File: config.mk
export PLATFORM = asap7
export DESIGN_NAME = regfile_param_flat
export DESIGN_NICKNAME = d
export VERILOG_FILES = /design/src/rtl/regfile_pkg.sv /design/src/rtl/regfile_if.sv /design/src/rtl/regfile_read_port.sv /design/src/rtl/regfile_param.sv /design/src/flat_wrapper.sv
export SDC_FILE = /design/constraint.sdc
export NUM_CORES = 1
export LEC_CHECK = 0
export BUFFER_PORTS_ARGS = -buffer_cell BUFx2_ASAP7_75t_R
export CORE_ASPECT_RATIO = 0.8
export CORE_MARGIN = 1
export CORE_UTILIZATION = 35
export CORNER = BC
export DETAILED_ROUTE_END_ITERATION = 7
export GPL_ROUTABILITY_DRIVEN = 1
export RECOVER_POWER = 25
export SYNTH_ARGS = -nofsm -noshare
export SYNTH_HDL_FRONTEND = slang
export SYNTH_SLANG_ARGS = --single-unit
File: constraint.sdc
# times in ps, capacitances in fF
create_clock -name clk -period 270 [get_ports clk]
set_clock_uncertainty 10 [all_clocks]
set_input_delay 13.5 -clock clk [delete_from_list [all_inputs] [get_ports clk]]
set_output_delay 13.5 -clock clk [all_outputs]
set_load 2 [all_outputs]
File: src/rtl/regfile_pkg.sv
// regfile_pkg: shared defaults and helpers for the parametrised register file.
//   RF_DATA_W / RF_ADDR_W / RF_NUM_RD : default width, address width, read ports.
//   rf_depth(addr_w)                  : number of registers for a given address width.
package regfile_pkg;

  localparam int RF_DATA_W = 8;
  localparam int RF_ADDR_W = 3;
  localparam int RF_NUM_RD = 2;

  function automatic int rf_depth(input int addr_w);
    return 1 << addr_w;
  endfunction

endpackage

File: src/rtl/regfile_if.sv
// regfile_if: write/reserve/read bundle between decode/writeback and the register file.
//   we, rd_in, data   : write port (accepted on every rising edge with we=1).
//   rsv_en, rsv_addr  : reservation port (marks a register busy).
//   rs_in             : packed read addresses, port k at [k*ADDR_W +: ADDR_W].
//   rs_out, rs_busy   : packed read data (port k at [k*DATA_W +: DATA_W]) and busy flags.
// Handshake: none. Every request presented at a rising edge is accepted on that
// edge; there is no valid/ready pair and the file never stalls its users.
interface regfile_if
  import regfile_pkg::*;
#(
  parameter int DATA_W = RF_DATA_W,
  parameter int ADDR_W = RF_ADDR_W,
  parameter int NUM_RD = RF_NUM_RD
) ();

  logic                     we;
  logic [ADDR_W-1:0]        rd_in;
  logic [DATA_W-1:0]        data;
  logic                     rsv_en;
  logic [ADDR_W-1:0]        rsv_addr;
  logic [NUM_RD*ADDR_W-1:0] rs_in;
  logic [NUM_RD*DATA_W-1:0] rs_out;
  logic [NUM_RD-1:0]        rs_busy;

  // Pipeline side: drives requests, observes read results.
  modport master (
    output we, rd_in, data, rsv_en, rsv_addr, rs_in,
    input  rs_out, rs_busy
  );

  // Register file side.
  modport slave (
    input  we, rd_in, data, rsv_en, rsv_addr, rs_in,
    output rs_out, rs_busy
  );

endinterface

File: src/rtl/regfile_read_port.sv
// regfile_read_port: one combinational read port of the register file.
//   i_rst                        : forces zero data / not-busy while reset is held.
//   i_addr                       : register being read.
//   i_regs, i_busy               : storage and scoreboard from the top level.
//   i_we, i_wr_addr, i_wr_data   : same-cycle write, used for forwarding.
//   i_rsv_en, i_rsv_addr         : same-cycle reservation, only affects forwarded busy.
//   o_data, o_busy               : read result for this port.
module regfile_read_port #(
  parameter int DATA_W   = 8,
  parameter int ADDR_W   = 3,
  parameter int DEPTH    = 8,
  parameter bit ZERO_REG = 1'b0,
  parameter bit BYPASS   = 1'b1
) (
  input  logic              i_rst,
  input  logic [ADDR_W-1:0] i_addr,
  input  logic [DATA_W-1:0] i_regs [DEPTH],
  input  logic [DEPTH-1:0]  i_busy,
  input  logic              i_we,
  input  logic [ADDR_W-1:0] i_wr_addr,
  input  logic [DATA_W-1:0] i_wr_data,
  input  logic              i_rsv_en,
  input  logic [ADDR_W-1:0] i_rsv_addr,
  output logic [DATA_W-1:0] o_data,
  output logic              o_busy
);

  // Later assignments take priority: reset, then zero register, then bypass.
  always_comb begin
    o_data = i_regs[i_addr];
    o_busy = i_busy[i_addr];
    if (BYPASS && i_we && (i_wr_addr == i_addr)) begin
      // The write clears busy at the edge; only a reservation landing on the
      // same edge (a newer producer) keeps the register busy.
      o_data = i_wr_data;
      o_busy = i_rsv_en && (i_rsv_addr == i_addr);
    end
    if (ZERO_REG && (i_addr == '0)) begin
      o_data = '0;
      o_busy = 1'b0;
    end
    // The bypass path would otherwise leak write data through during reset.
    if (i_rst) begin
      o_data = '0;
      o_busy = 1'b0;
    end
  end

endmodule

File: src/rtl/regfile_param.sv
// regfile_param: parametrised multi-read, single-write register file with a
// per-register busy scoreboard, optional hard-wired zero register and optional
// write-to-read forwarding.
//   clk : rising-edge clock.
//   rst : asynchronous active-high reset; clears all registers and busy bits.
//   bus : regfile_if slave (write port, reservation port, NUM_RD read ports).
module regfile_param
  import regfile_pkg::*;
#(
  parameter int DATA_W   = RF_DATA_W,
  parameter int ADDR_W   = RF_ADDR_W,
  parameter int NUM_RD   = RF_NUM_RD,
  parameter bit ZERO_REG = 1'b0,
  parameter bit BYPASS   = 1'b1
) (
  input  logic     clk,
  input  logic     rst,
  regfile_if.slave bus
);

  localparam int DEPTH = rf_depth(ADDR_W);

  logic [DATA_W-1:0] r_regs [DEPTH];
  logic [DEPTH-1:0]  r_busy;

  logic w_wr_ok;
  logic w_rsv_ok;

  // Address 0 is read-only when the zero register is enabled.
  assign w_wr_ok  = bus.we     && !(ZERO_REG && (bus.rd_in    == '0));
  assign w_rsv_ok = bus.rsv_en && !(ZERO_REG && (bus.rsv_addr == '0));

  // The reservation is written after the write so that a write and a
  // reservation to the same register leave it busy.
  always_ff @(posedge clk or posedge rst) begin
    if (rst) begin
      for (int i = 0; i < DEPTH; i++) begin
        r_regs[i] <= '0;
      end
      r_busy <= '0;
    end else begin
      if (w_wr_ok) begin
        r_regs[bus.rd_in] <= bus.data;
        r_busy[bus.rd_in] <= 1'b0;
      end
      if (w_rsv_ok) begin
        r_busy[bus.rsv_addr] <= 1'b1;
      end
    end
  end

  logic [NUM_RD*DATA_W-1:0] w_rs_out;
  logic [NUM_RD-1:0]        w_rs_busy;

  for (genvar k = 0; k < NUM_RD; k++) begin : g_rd
    regfile_read_port #(
      .DATA_W   (DATA_W),
      .ADDR_W   (ADDR_W),
      .DEPTH    (DEPTH),
      .ZERO_REG (ZERO_REG),
      .BYPASS   (BYPASS)
    ) u_port (
      .i_rst      (rst),
      .i_addr     (bus.rs_in[k*ADDR_W +: ADDR_W]),
      .i_regs     (r_regs),
      .i_busy     (r_busy),
      .i_we       (bus.we),
      .i_wr_addr  (bus.rd_in),
      .i_wr_data  (bus.data),
      .i_rsv_en   (bus.rsv_en),
      .i_rsv_addr (bus.rsv_addr),
      .o_data     (w_rs_out[k*DATA_W +: DATA_W]),
      .o_busy     (w_rs_busy[k])
    );
  end

  assign bus.rs_out  = w_rs_out;
  assign bus.rs_busy = w_rs_busy;

endmodule

File: src/flat_wrapper.sv
// flat-port wrapper written by rule: the top's interface ports become plain ports
module regfile_param_flat import regfile_pkg::*;
#(
  parameter int DATA_W   = RF_DATA_W,
  parameter int ADDR_W   = RF_ADDR_W,
  parameter int NUM_RD   = RF_NUM_RD,
  parameter bit ZERO_REG = 1'b0,
  parameter bit BYPASS   = 1'b1
)
  (clk, rst, bus_we, bus_rd_in, bus_data, bus_rsv_en, bus_rsv_addr, bus_rs_in, bus_rs_out, bus_rs_busy);
  regfile_if #(.DATA_W(DATA_W), .ADDR_W(ADDR_W), .NUM_RD(NUM_RD)) bus_i ();
  input  logic clk;
  input  logic rst;
  input wire logic [$bits(bus_i.we)-1:0] bus_we;
  input wire logic [$bits(bus_i.rd_in)-1:0] bus_rd_in;
  input wire logic [$bits(bus_i.data)-1:0] bus_data;
  input wire logic [$bits(bus_i.rsv_en)-1:0] bus_rsv_en;
  input wire logic [$bits(bus_i.rsv_addr)-1:0] bus_rsv_addr;
  input wire logic [$bits(bus_i.rs_in)-1:0] bus_rs_in;
  output wire logic [$bits(bus_i.rs_out)-1:0] bus_rs_out;
  output wire logic [$bits(bus_i.rs_busy)-1:0] bus_rs_busy;
  assign bus_i.we = bus_we;
  assign bus_i.rd_in = bus_rd_in;
  assign bus_i.data = bus_data;
  assign bus_i.rsv_en = bus_rsv_en;
  assign bus_i.rsv_addr = bus_rsv_addr;
  assign bus_i.rs_in = bus_rs_in;
  assign bus_rs_out = bus_i.rs_out;
  assign bus_rs_busy = bus_i.rs_busy;
  regfile_param #(.DATA_W(DATA_W), .ADDR_W(ADDR_W), .NUM_RD(NUM_RD), .ZERO_REG(ZERO_REG), .BYPASS(BYPASS)) u_core (.clk(clk), .rst(rst), .bus(bus_i));
endmodule
==> flow_metrics.env, run 1 <==
export IMPL_rows=47
export IMPL_finalCritPeriodShare=0.8708
export IMPL_synth_top_area_share=0.3719
export IMPL_finalPower_w=0.001286
export IMPL_dp_hpwl_um=1261
export IMPL_clk_pin_slew_ps=17
export IMPL_ant_nets=0
export IMPL_synth_avg_cell_area_um2=0.1297
export IMPL_die_y_um=14.95
export IMPL_critPathRequiredTime_ps=247
export IMPL_die_x_um=18.19
export IMPL_synth_cell_types=30
export IMPL_rsz0062_at_grt="false"
export IMPL_worst_pin_slew_ps=145.3
export IMPL_drt_total_wl_um=1883
export IMPL_cts_buffers=9
export IMPL_clock_latency_ps=47
export IMPL_hold_path_class="primary input to register"
export IMPL_crit_arrival_ps=212
export IMPL_utilization=0.4028
export IMPL_post_cts_resized=0
export IMPL_dr_pass1_iters=3
export IMPL_area_growth_pct=12.44
export IMPL_slew_headroom=0.5459
export IMPL_design_area_um2=82.52
export IMPL_grt_pass1_wl_um=2838
export IMPL_drive_gt1_frac=0.4097
export IMPL_initial_utilization=0.3582
export IMPL_peakVddDrop_mv=4.172
export IMPL_finalWorstSetupSlack_ps=34.89
export IMPL_port_buffers=41
export IMPL_diodes=0
export IMPL_setup_violations=0
export IMPL_grt_overflow=0
export IMPL_max_freq_ghz=4.253
export IMPL_slew_viol_final=0
export IMPL_die_area_um2=272.0
export IMPL_num_vias=5785
export IMPL_syn_inst=566
export IMPL_hold_violations=0
export IMPL_grt_usage=0.08365
export IMPL_worst_setup_path_start_kind="primary input"
export IMPL_cp_end_kind="output port"
export IMPL_io_pins=42
export IMPL_place_ws_ps=40.01
export IMPL_drtIter0Drc=104
export IMPL_yosys_top_cells_area="DFFASRHQNx1 37%, OA21x2 13%, NAND2x1 13%, OA211x2 6.0%, AO21x1 5.6%"
export IMPL_finalSetupTns_ps=0
export IMPL_vias_per_cell=7.465
export IMPL_p_per_area_nw_per_um2=15580
export IMPL_grt_max_degree=43
export IMPL_netlist_area_um2=73.40
export IMPL_ctsHtreeMaxLevel=3
export IMPL_first_global_vias=5154
export IMPL_worstSetupPathType="primary input to output port"
export IMPL_ys_warn_count=1
export IMPL_place_area_um2=78.72
export IMPL_synth_seq_cells=72
export IMPL_seq_area_frac_synth=0.3719
export IMPL_coreArea_um2=204.9
export IMPL_ctsRootBufferMaster="BUFx4"
export IMPL_maxCapViolations=0
export IMPL_cts_tree="done"
export IMPL_cts_buffer_depth=2
export IMPL_fin_crit_ps=235.1
export IMPL_cts_sinks=72
export IMPL_p_leak_nw=44.31
export IMPL_path_max_fanout=18
export IMPL_synth_top_area_cell="DFFASRHQNx1"
export IMPL_gp_congestion=0.5646
export IMPL_drc=0
export IMPL_avgRoutedWirePerCell_um=2.430
export IMPL_status="complete, no violations"
export IMPL_nNetsFinal=703
-- where the power goes --
| part | switching (W) | internal [W] | total (W) |
|---|---|---|---|
| clock | 0.000133 | 0.000142 | 0.000275 |
| sequential | 0.0000795 | 0.000471 | 0.000551 |
| combinational | 0.000200 | 0.000260 | 0.000460 |
-- cell type report --
class                      count  area [um2]
fill                        1059       122.4
multi-input combinational    402       39.73
sequential                    72       27.29
timing repair buffer          82       6.153
tie                           72       3.149
tap                           94       2.741
inverter                      40       1.881
clock buffer                  13       1.575
-- worst max-delay path: stages --
cell and delay, ps:
BUFx2 31, XOR2x1 21, OR4x1 38, INVx3 24, OR5x1 32, OA211x2 26, BUFx2 17
-- registers in the layout, summed over array words and instances (netlist names) --
name,cells
u_core.r_regs,64
u_core.r_busy,8
-- metrics by stage --
step,cells,hold slack [ps]
CTS,775,1.527
global placement,731,30.11
detailed placement,731,30.42
floorplan,637,8.044
finish,775,2.325
global route,775,3.280
-- kinds of logic after synthesis --
group / synth area share
xor+xnor: 0.02682
flops: 0.3719
buf+inv: 0.08621
other cells: 0.0005959
simple gates: 0.2277
compound gates: 0.2868
-- layout by cell type, fill, tap and decap left out, types with 3 or more instances in the layout --
| cell | synthesis | routed |
|---|---|---|
| OA21x2 | 96 | 96 |
| BUFx4 | 0 | 9 |
| AOI21x1 | 14 | 14 |
| AND2x2 | 34 | 34 |
| OR5x1 | 4 | 4 |
| NAND2x1 | 106 | 106 |
| BUFx2 | 28 | 75 |
| XOR2x2 | 5 | 5 |
| DFFASRHQNx1 | 72 | 72 |
| OR3x1 | 25 | 25 |
| BUFx3 | 15 | 7 |
| TIEHIx1 | 1 | 72 |
| AO32x1 | 8 | 8 |
| XOR2x1 | 3 | 3 |
| INVx1 | 37 | 36 |
| XNOR2x2 | 4 | 4 |
| OA211x2 | 38 | 38 |
| NOR2x1 | 3 | 3 |
| AO21x1 | 47 | 47 |
| AND3x1 | 8 | 8 |
-- synth_stat cells --
library cell  instances
OAI22x1               1
DFFASRHQNx1          72
BUFx4f                2
INVx1                37
INVx4                 2
AOI21x1              14
BUFx6f                6
OR2x2                 1
XOR2x1                3
NOR3x2                1
AND5x1                1
OA211x2              38
AO32x1                8
XNOR2x2               4
OR3x1                25
AND3x1                8
XOR2x2                5
OR4x1                 1
OA21x2               96
NAND2x1             106
AND2x4                1
INVx3                 1
OR5x1                 4
TIEHIx1               1
AND2x2               34
BUFx2                28
AO21x1               47
NOR2x1                3
AND4x1                1
BUFx3                15
-- worst paths after layout --
| kind | startpoint | to | slack (ps) | depth (start not counted) |
|---|---|---|---|---|
| max in group asynchronous | rst | u_core.r_regs[33] | 156 | 5 |
| max | bus_rs_in[4] | bus_rs_out[14] | 35 | 7 |
| min in group asynchronous | rst | u_core.r_regs[31] | 13 | 4 |
| min reg2reg | u_core.r_regs[51] | u_core.r_regs[51] | 39 | 2 |
| min | bus_rsv_addr[2] | u_core.r_busy[0] | 2 | 4 |
| max reg2reg | u_core.r_busy[7] | u_core.r_busy[7] | 158 | 3 |
-- metal layers --
metal  wire [um]  GRT usage  share of wire  up-vias
M2           779     0.2138           0.41     3299
M6             0          0              0        0
M3           851     0.1554           0.45      398
M5            20    0.01185          0.011        0
M1             -          -              -     2067
M4           231    0.02918           0.12       21
M7             0          0              0        -
-- timing repair --
action                    in CTS  in global routing
hold buffers                  31                  0
setup buffers                  0                  0
hold endpoints to repair      92                  0
Power figures use the tool's default switching activity.
==> inputs of run 2 (changes only) <==
- ABC_AREA: unset -> 1
- CORE_ASPECT_RATIO: 0.8 -> unset
- CORE_UTILIZATION: 35 -> 50
- PLACE_DENSITY: unset -> 0.7
==> run 2 against run 1 <==
Effect of this change: the run now ends with negative hold slack unresolved; global-route usage up 2.4 points; setup slack better by 23 ps; sequential share of layout area down 2.8 points.
==> flow_metrics.env, run 2 <==
export IMPL_status="complete, but fails checks"
export IMPL_failed_checks="negative hold slack"
export IMPL_rsz0062_at_grt="false"
export IMPL_vias_per_cell=7.026
export IMPL_coreArea_um2=157.6
export IMPL_largest_register="u_core.r_regs"
export IMPL_ctsRootBufferMaster="BUFx4"
export IMPL_cts_sinks=72
export IMPL_ant_nets=0
export IMPL_intPower_w=0.0008332
export IMPL_diodes=0
export IMPL_largest_reg_flops=64
export IMPL_fin_crit_ps=212.2
export IMPL_synth_main_ff_cell="DFFASRHQNx1"
export IMPL_peakVddDrop_mv=3.661
export IMPL_synth_top_area_share=0.3359
export IMPL_max_freq_ghz=4.713
export IMPL_drc=0
export IMPL_worst_pin_slew_ps=137.9
export IMPL_hold_path_class="primary input to register"
export IMPL_synth_most_common_cell="NOR2x1"
export IMPL_cts_tree="done"
export IMPL_seqPwrFrac=0.407
export IMPL_ys_warn_count=1
export IMPL_fillers=863
export IMPL_initial_utilization=0.5155
export IMPL_seq_area_um2=27.29
export IMPL_cp_end_kind="output port"
export IMPL_synth_cell_types=32
export IMPL_worst_setup_path_start_kind="primary input"
export IMPL_holdWs_ps=-0.1700
export IMPL_dr_pass1_iters=3
export IMPL_slew_headroom=0.5690
export IMPL_cts_buffers=9
export IMPL_placed_cells=783
export IMPL_dp_hpwl_um=1212
export IMPL_setup_violations=0
export IMPL_synth_avg_cell_area_um2=0.1313
export IMPL_rows=46
export IMPL_p_per_area_nw_per_um2=14720
export IMPL_critPathRequiredTime_ps=247
export IMPL_nNetsFinal=763
export IMPL_die_area_um2=217.5
export IMPL_syn_inst=619
export IMPL_synth_top_area_cell="DFFASRHQNx1"
export IMPL_final_cell_mix="139 x NOR2x1, 79 x BUFx2, 74 x OAI21x1"
export IMPL_ctsHtreeMaxLevel=3
export IMPL_seq_area_frac_synth=0.3359
export IMPL_hold_violations=1
export IMPL_port_buffers=41
export IMPL_place_ws_ps=62.53
export IMPL_die_x_um=14.75
export IMPL_yosys_top_cells_area="DFFASRHQNx1 34%, NOR2x1 15%, OAI21x1 11%, AO21x1 7.3%, AOI21x1 5.2%"
export IMPL_cts_setup_buffers=0
export IMPL_num_vias=5874
export IMPL_path_max_fanout=18
export IMPL_die_y_um=14.75
export IMPL_multi_input_area_um2=45.93
export IMPL_avgRoutedWirePerCell_um=2.159
export IMPL_finalCritPeriodShare=0.7858
export IMPL_finalSetupTns_ps=0
export IMPL_reg_top3="u_core.r_regs (64), u_core.r_busy (8)"
export IMPL_combPwrFrac=0.353
export IMPL_worstSetupPathType="primary input to output port"
export IMPL_grt_max_degree=39
export IMPL_slew_viol_final=0
export IMPL_switchingPower_w=0.0004956
export IMPL_final_cell_count_no_fill=836
export IMPL_cts_buffer_depth=2
export IMPL_finalWorstSetupSlack_ps=57.82
export IMPL_hold_buffers=37
export IMPL_ys_top_cells_by_count="138 x NOR2x1, 74 x OAI21x1, 72 x DFFASRHQNx1, 68 x AO21x1, 44 x INVx1"
export IMPL_clock_latency_ps=47
export IMPL_design_area_um2=90.25
export IMPL_grt_usage=0.1076
export IMPL_post_cts_resized=0
export IMPL_io_pins=42
export IMPL_synthArstFlopShare=1.000
export IMPL_grt_overflow=0
export IMPL_maxCapViolations=0
export IMPL_grt_pass1_wl_um=2869
export IMPL_final_common_cell="NOR2x1"
export IMPL_drt_total_wl_um=1805
export IMPL_sw_frac_of_total=0.3730
export IMPL_clk_pin_slew_ps=17
export IMPL_area_growth_pct=11.07
export IMPL_drtIter0Drc=101
export IMPL_clock_power_share=0.240
export IMPL_drive_gt1_frac=0.2191
export IMPL_place_area_um2=85.76
export IMPL_netlist_area_um2=81.25
export IMPL_synth_seq_cells=72
export IMPL_crit_arrival_ps=189
export IMPL_p_leak_nw=39.77
export IMPL_gp_congestion=0.5507
export IMPL_first_global_vias=5425
[run 2: changes by cell type after synthesis, moves of 33 or more]
cell     before  now
OA211x2      38    0
OA21x2       96   31
NOR2x1        3  138
OAI21x1       0   74
AND2x2       34    1
NAND2x1     106   38
[run 2: logic make-up after synthesis]
family | synth area share
DFF | 0.3359
AOI/OAI and AO/OA | 0.3275
and+or+nand+nor | 0.2198
xor gates and xnor gates | 0.02010
other | 0.0005383
buffers and inverters | 0.09618
[run 2: layer usage]
| metal | up-vias | wire, um | GRT usage |
|---|---|---|---|
| M1 | 2199 | - | - |
| M3 | 341 | 909 | 0.2213 |
| M2 | 3286 | 681 | 0.2523 |
| M4 | 48 | 166 | 0.02149 |
| M7 | - | 0 | 0 |
| M6 | 0 | 0 | 0 |
| M5 | 0 | 46 | 0.02799 |
[run 2: final timing paths]
kind | start | end | slack [ps] | depth (start not counted)
setup / recovery | bus_rs_in[4] | bus_rs_out[11] | 58 | 8
hold / removal | bus_we | u_core.r_regs[47] | -0.2 | 5
max in group asynchronous | rst | u_core.r_regs[62] | 153 | 6
setup reg to reg | u_core.r_busy[3] | u_core.r_busy[3] | 154 | 3
min in group asynchronous | rst | u_core.r_regs[41] | 12 | 5
hold reg to reg | u_core.r_regs[57] | u_core.r_regs[57] | 41 | 2
[run 2: power groups by stage]
stage	logic [W]	clock network [W]	registers, W
floorplan	0.000409	0	0.000540
global placement	0.000448	0	0.000549
detailed placement	0.000453	0	0.000549
CTS	0.000469	0.000320	0.000541
global route	0.000492	0.000333	0.000546
finish	0.000469	0.000319	0.000541
[run 2: area by class of cell]
| type | instances | area share |
|---|---|---|
| tie | 72 | 0.03489 |
| sequential | 72 | 0.3024 |
| tap | 92 | 0.02973 |
| clock inverter | 3 | 0.002746 |
| clock buffer | 13 | 0.01922 |
| multi-input combinational | 443 | 0.5089 |
| timing repair buffer | 89 | 0.07480 |
| inverter | 52 | 0.02730 |
[run 2: through the flow]
step                      total power, W  utilization
after global routing            0.001371       0.5726
after CTS                       0.001330       0.5738
after floorplan                0.0009492            -
after global placement         0.0009965       0.5441
final                           0.001329       0.5726
after detailed placement        0.001002       0.5441
[run 2: worst max-delay path: stages]
cell and delay [ps]:
BUFx2 18, BUFx3 27, OAI21x1 17, NOR2x1 13, NAND2x2 38, OA21x2 26
AOI21x1 7, BUFx2 16
==> inputs of run 3 (changes only) <==
- ABC_AREA: 1 -> 0
- PLACE_DENSITY: 0.7 -> 0.73
- clock period: 270 -> 180 ps (I/O delays scaled with it)
==> run 3 against run 2 <==
Effect of this change: the run ends with negative setup slack unresolved; core utilization up 6.2 points; final area up 0.66%; sequential power grew 50%; critical path depth decreased by 1; register-to-register slack lost 100 ps; combinational power rose by 80%; flip-flop and latch count stayed put; setup slack got worse by 110 ps; clock-buffer cell count is the same; via count grew 4.4%; sequential share of layout area decreased by 0.20 points; total power rose by 60%.
==> flow_metrics.env, run 3 (same netlist as run 1, synthesis figures left out) <==
export IMPL_max_freq_ghz=4.369
export IMPL_drive_gt1_frac=0.4732
export IMPL_diodes=0
export IMPL_worst_pin_slew_ps=108.6
export IMPL_slew_viol_final=0
export IMPL_hold_path_class="primary input to register"
export IMPL_worst_setup_path_start_kind="register"
export IMPL_cts_tree="done"
export IMPL_p_per_area_nw_per_um2=23390
export IMPL_fin_crit_ps=228.9
export IMPL_die_x_um=14.12
export IMPL_p_leak_nw=52.61
export IMPL_status="complete, but fails checks"
export IMPL_setup_violations=18
export IMPL_rows=44
export IMPL_final_cell_mix="106 x NAND2x1, 96 x OA21x2, 86 x BUFx3"
export IMPL_maxCapViolations=0
export IMPL_cp_top_family="flip-flops"
export IMPL_cpMaxStageDelayCell="DFFASRHQNx1"
export IMPL_first_global_vias=5488
export IMPL_worstHoldStart="bus_data[3]"
export IMPL_path_max_fanout=3
export IMPL_finalWorstSetupSlack_ps=-48.91
export IMPL_worstSetupPathType="register to output port"
export IMPL_ctsHtreeMaxLevel=3
export IMPL_die_y_um=14.12
export IMPL_cp_end_kind="output port"
export IMPL_dr_pass1_iters=4
export IMPL_finalCritPeriodShare=1.272
export IMPL_drc=0
export IMPL_area_growth_pct=23.78
export IMPL_grt_overflow=0
export IMPL_critical_path_buf_inv_count=2
export IMPL_largest_register="u_core.r_regs"
export IMPL_final_cell_count_no_fill=853
export IMPL_final_common_cell="NAND2x1"
export IMPL_port_buffers=41
export IMPL_avgRoutedWirePerCell_um=2.261
export IMPL_clock_latency_ps=48
export IMPL_cts_buffer_depth=2
export IMPL_cp_startpoint="u_core.r_busy[1]"
export IMPL_initial_utilization=0.5130
export IMPL_dp_hpwl_um=1307
export IMPL_fillers=755
export IMPL_clk_pin_slew_ps=19
export IMPL_ctsRootBufferMaster="BUFx4"
export IMPL_grt_usage=0.1205
export IMPL_cpPeakStageDelay_ps=48
export IMPL_peakVddDrop_mv=6.788
export IMPL_gp_congestion=0.6091
export IMPL_crit_top_cell="BUFx3"
export IMPL_io_pins=42
export IMPL_rsz0062_at_grt="true"
export IMPL_reg_top3="u_core.r_regs (64), u_core.r_busy (8)"
export IMPL_drtIter0Drc=181
export IMPL_vias_per_cell=7.192
export IMPL_placed_cells=762
export IMPL_failed_checks="negative setup slack"
export IMPL_die_area_um2=199.2
export IMPL_critPathRequiredTime_ps=161
export IMPL_largest_reg_flops=64
export IMPL_cts_buffers=9
export IMPL_drt_total_wl_um=1929
export IMPL_ant_nets=0
export IMPL_place_ws_ps=0.9430
export IMPL_coreArea_um2=143.1
export IMPL_regToRegStartpoint="u_core.r_regs[34]"
export IMPL_cts_sinks=72
export IMPL_num_vias=6135
export IMPL_hold_violations=0
export IMPL_grt_max_degree=36
export IMPL_grt_pass1_wl_um=2947
export IMPL_crit_arrival_ps=210
export IMPL_path_cells="BUFx3 > NAND2x1 > OA211x2 > OR3x1 > AND4x1 > AO21x1 > BUFx3"
export IMPL_slew_headroom=0.6605
export IMPL_nNetsFinal=784
run 3: cell types whose count changed in the layout (fill, tap and decap cells not counted), moves of 21 or more:
cell / change
OA21x2: +65
OR3x1: +25
AOI211x1: -22
OAI21x1: -74
AOI21x1: -22
AO21x1: -21
BUFx3: +78
OA211x2: +38
NOR2x1: -136
NAND2x1: +66
AND2x2: +33
run 3: cell type report:
cell class,instances,area (um2),share of cell area
Clock buffer,13,1.677,0.01846
Multi-Input combinational cell,402,39.73,0.4373
Inverter,40,1.866,0.02054
Tap cell,88,2.566,0.02825
Tie cell,72,3.149,0.03467
Timing Repair Buffer,163,14.30,0.1574
Sequential cell,72,27.29,0.3004
Clock inverter,3,0.2624,0.002889
run 3: path summary, 6_finish.rpt:
path                                     end  slack (ps)  cells past startpoint
max reg2reg                u_core.r_regs[34]          50                      4
max                           bus_rs_busy[0]         -49                      7
min reg2reg                u_core.r_regs[49]          39                      2
min                        u_core.r_regs[35]           2                      4
min in group asynchronous   u_core.r_busy[4]          19                      5
max in group asynchronous  u_core.r_regs[32]          61                      6
run 3: per-layer routing:
metal | part of all wire | GRT usage | wire length [um]
M7 | 0 | 0 | 0
M6 | 0 | 0 | 0
M5 | 0.026 | 0.03062 | 51
M4 | 0.14 | 0.03561 | 265
M3 | 0.49 | 0.2429 | 954
M2 | 0.34 | 0.2787 | 657
run 3: worst min-delay path: cells and delay by family:
family                 cells  cell delay, ps
AOI/OAI and AO/OA          1              19
buffers and inverters      3              46
run 3: metrics by stage:
stage | hold WS [ps] | cell area (um2) | util | TNS, ps | total power [W]
floorplan | 3.544 | 76.52 | - | 0 | 0.001418
global placement | 25.43 | 82.71 | 0.5782 | 0 | 0.001527
detailed placement | 25.99 | 82.71 | 0.5782 | 0 | 0.001535
CTS | 0.2501 | 90.28 | 0.6311 | -533.6 | 0.002104
global route | 0.6886 | 90.85 | 0.6350 | -664.6 | 0.002184
finish | 2.206 | 90.85 | 0.6350 | -569.0 | 0.002125
run 3: where the power goes:
group | leakage, nW | internal (W) | switching, W
Clock | 1.57 | 0.000241 | 0.000226
Sequential | 8.91 | 0.000706 | 0.000107
Combinational | 42.1 | 0.000498 | 0.000347
Total | 52.6 | 0.00145 | 0.000680
run 3: timing repair:
| item | CTS | global route |
|---|---|---|
| endpoints found under the hold margin | 128 | 1 |
| pin swaps | 74 | 25 |
| setup buffers | 33 | 7 |
| hold buffers | 34 | 1 |
| setup endpoints to repair | 18 | 18 |
| resized for setup | 18 | 0 |
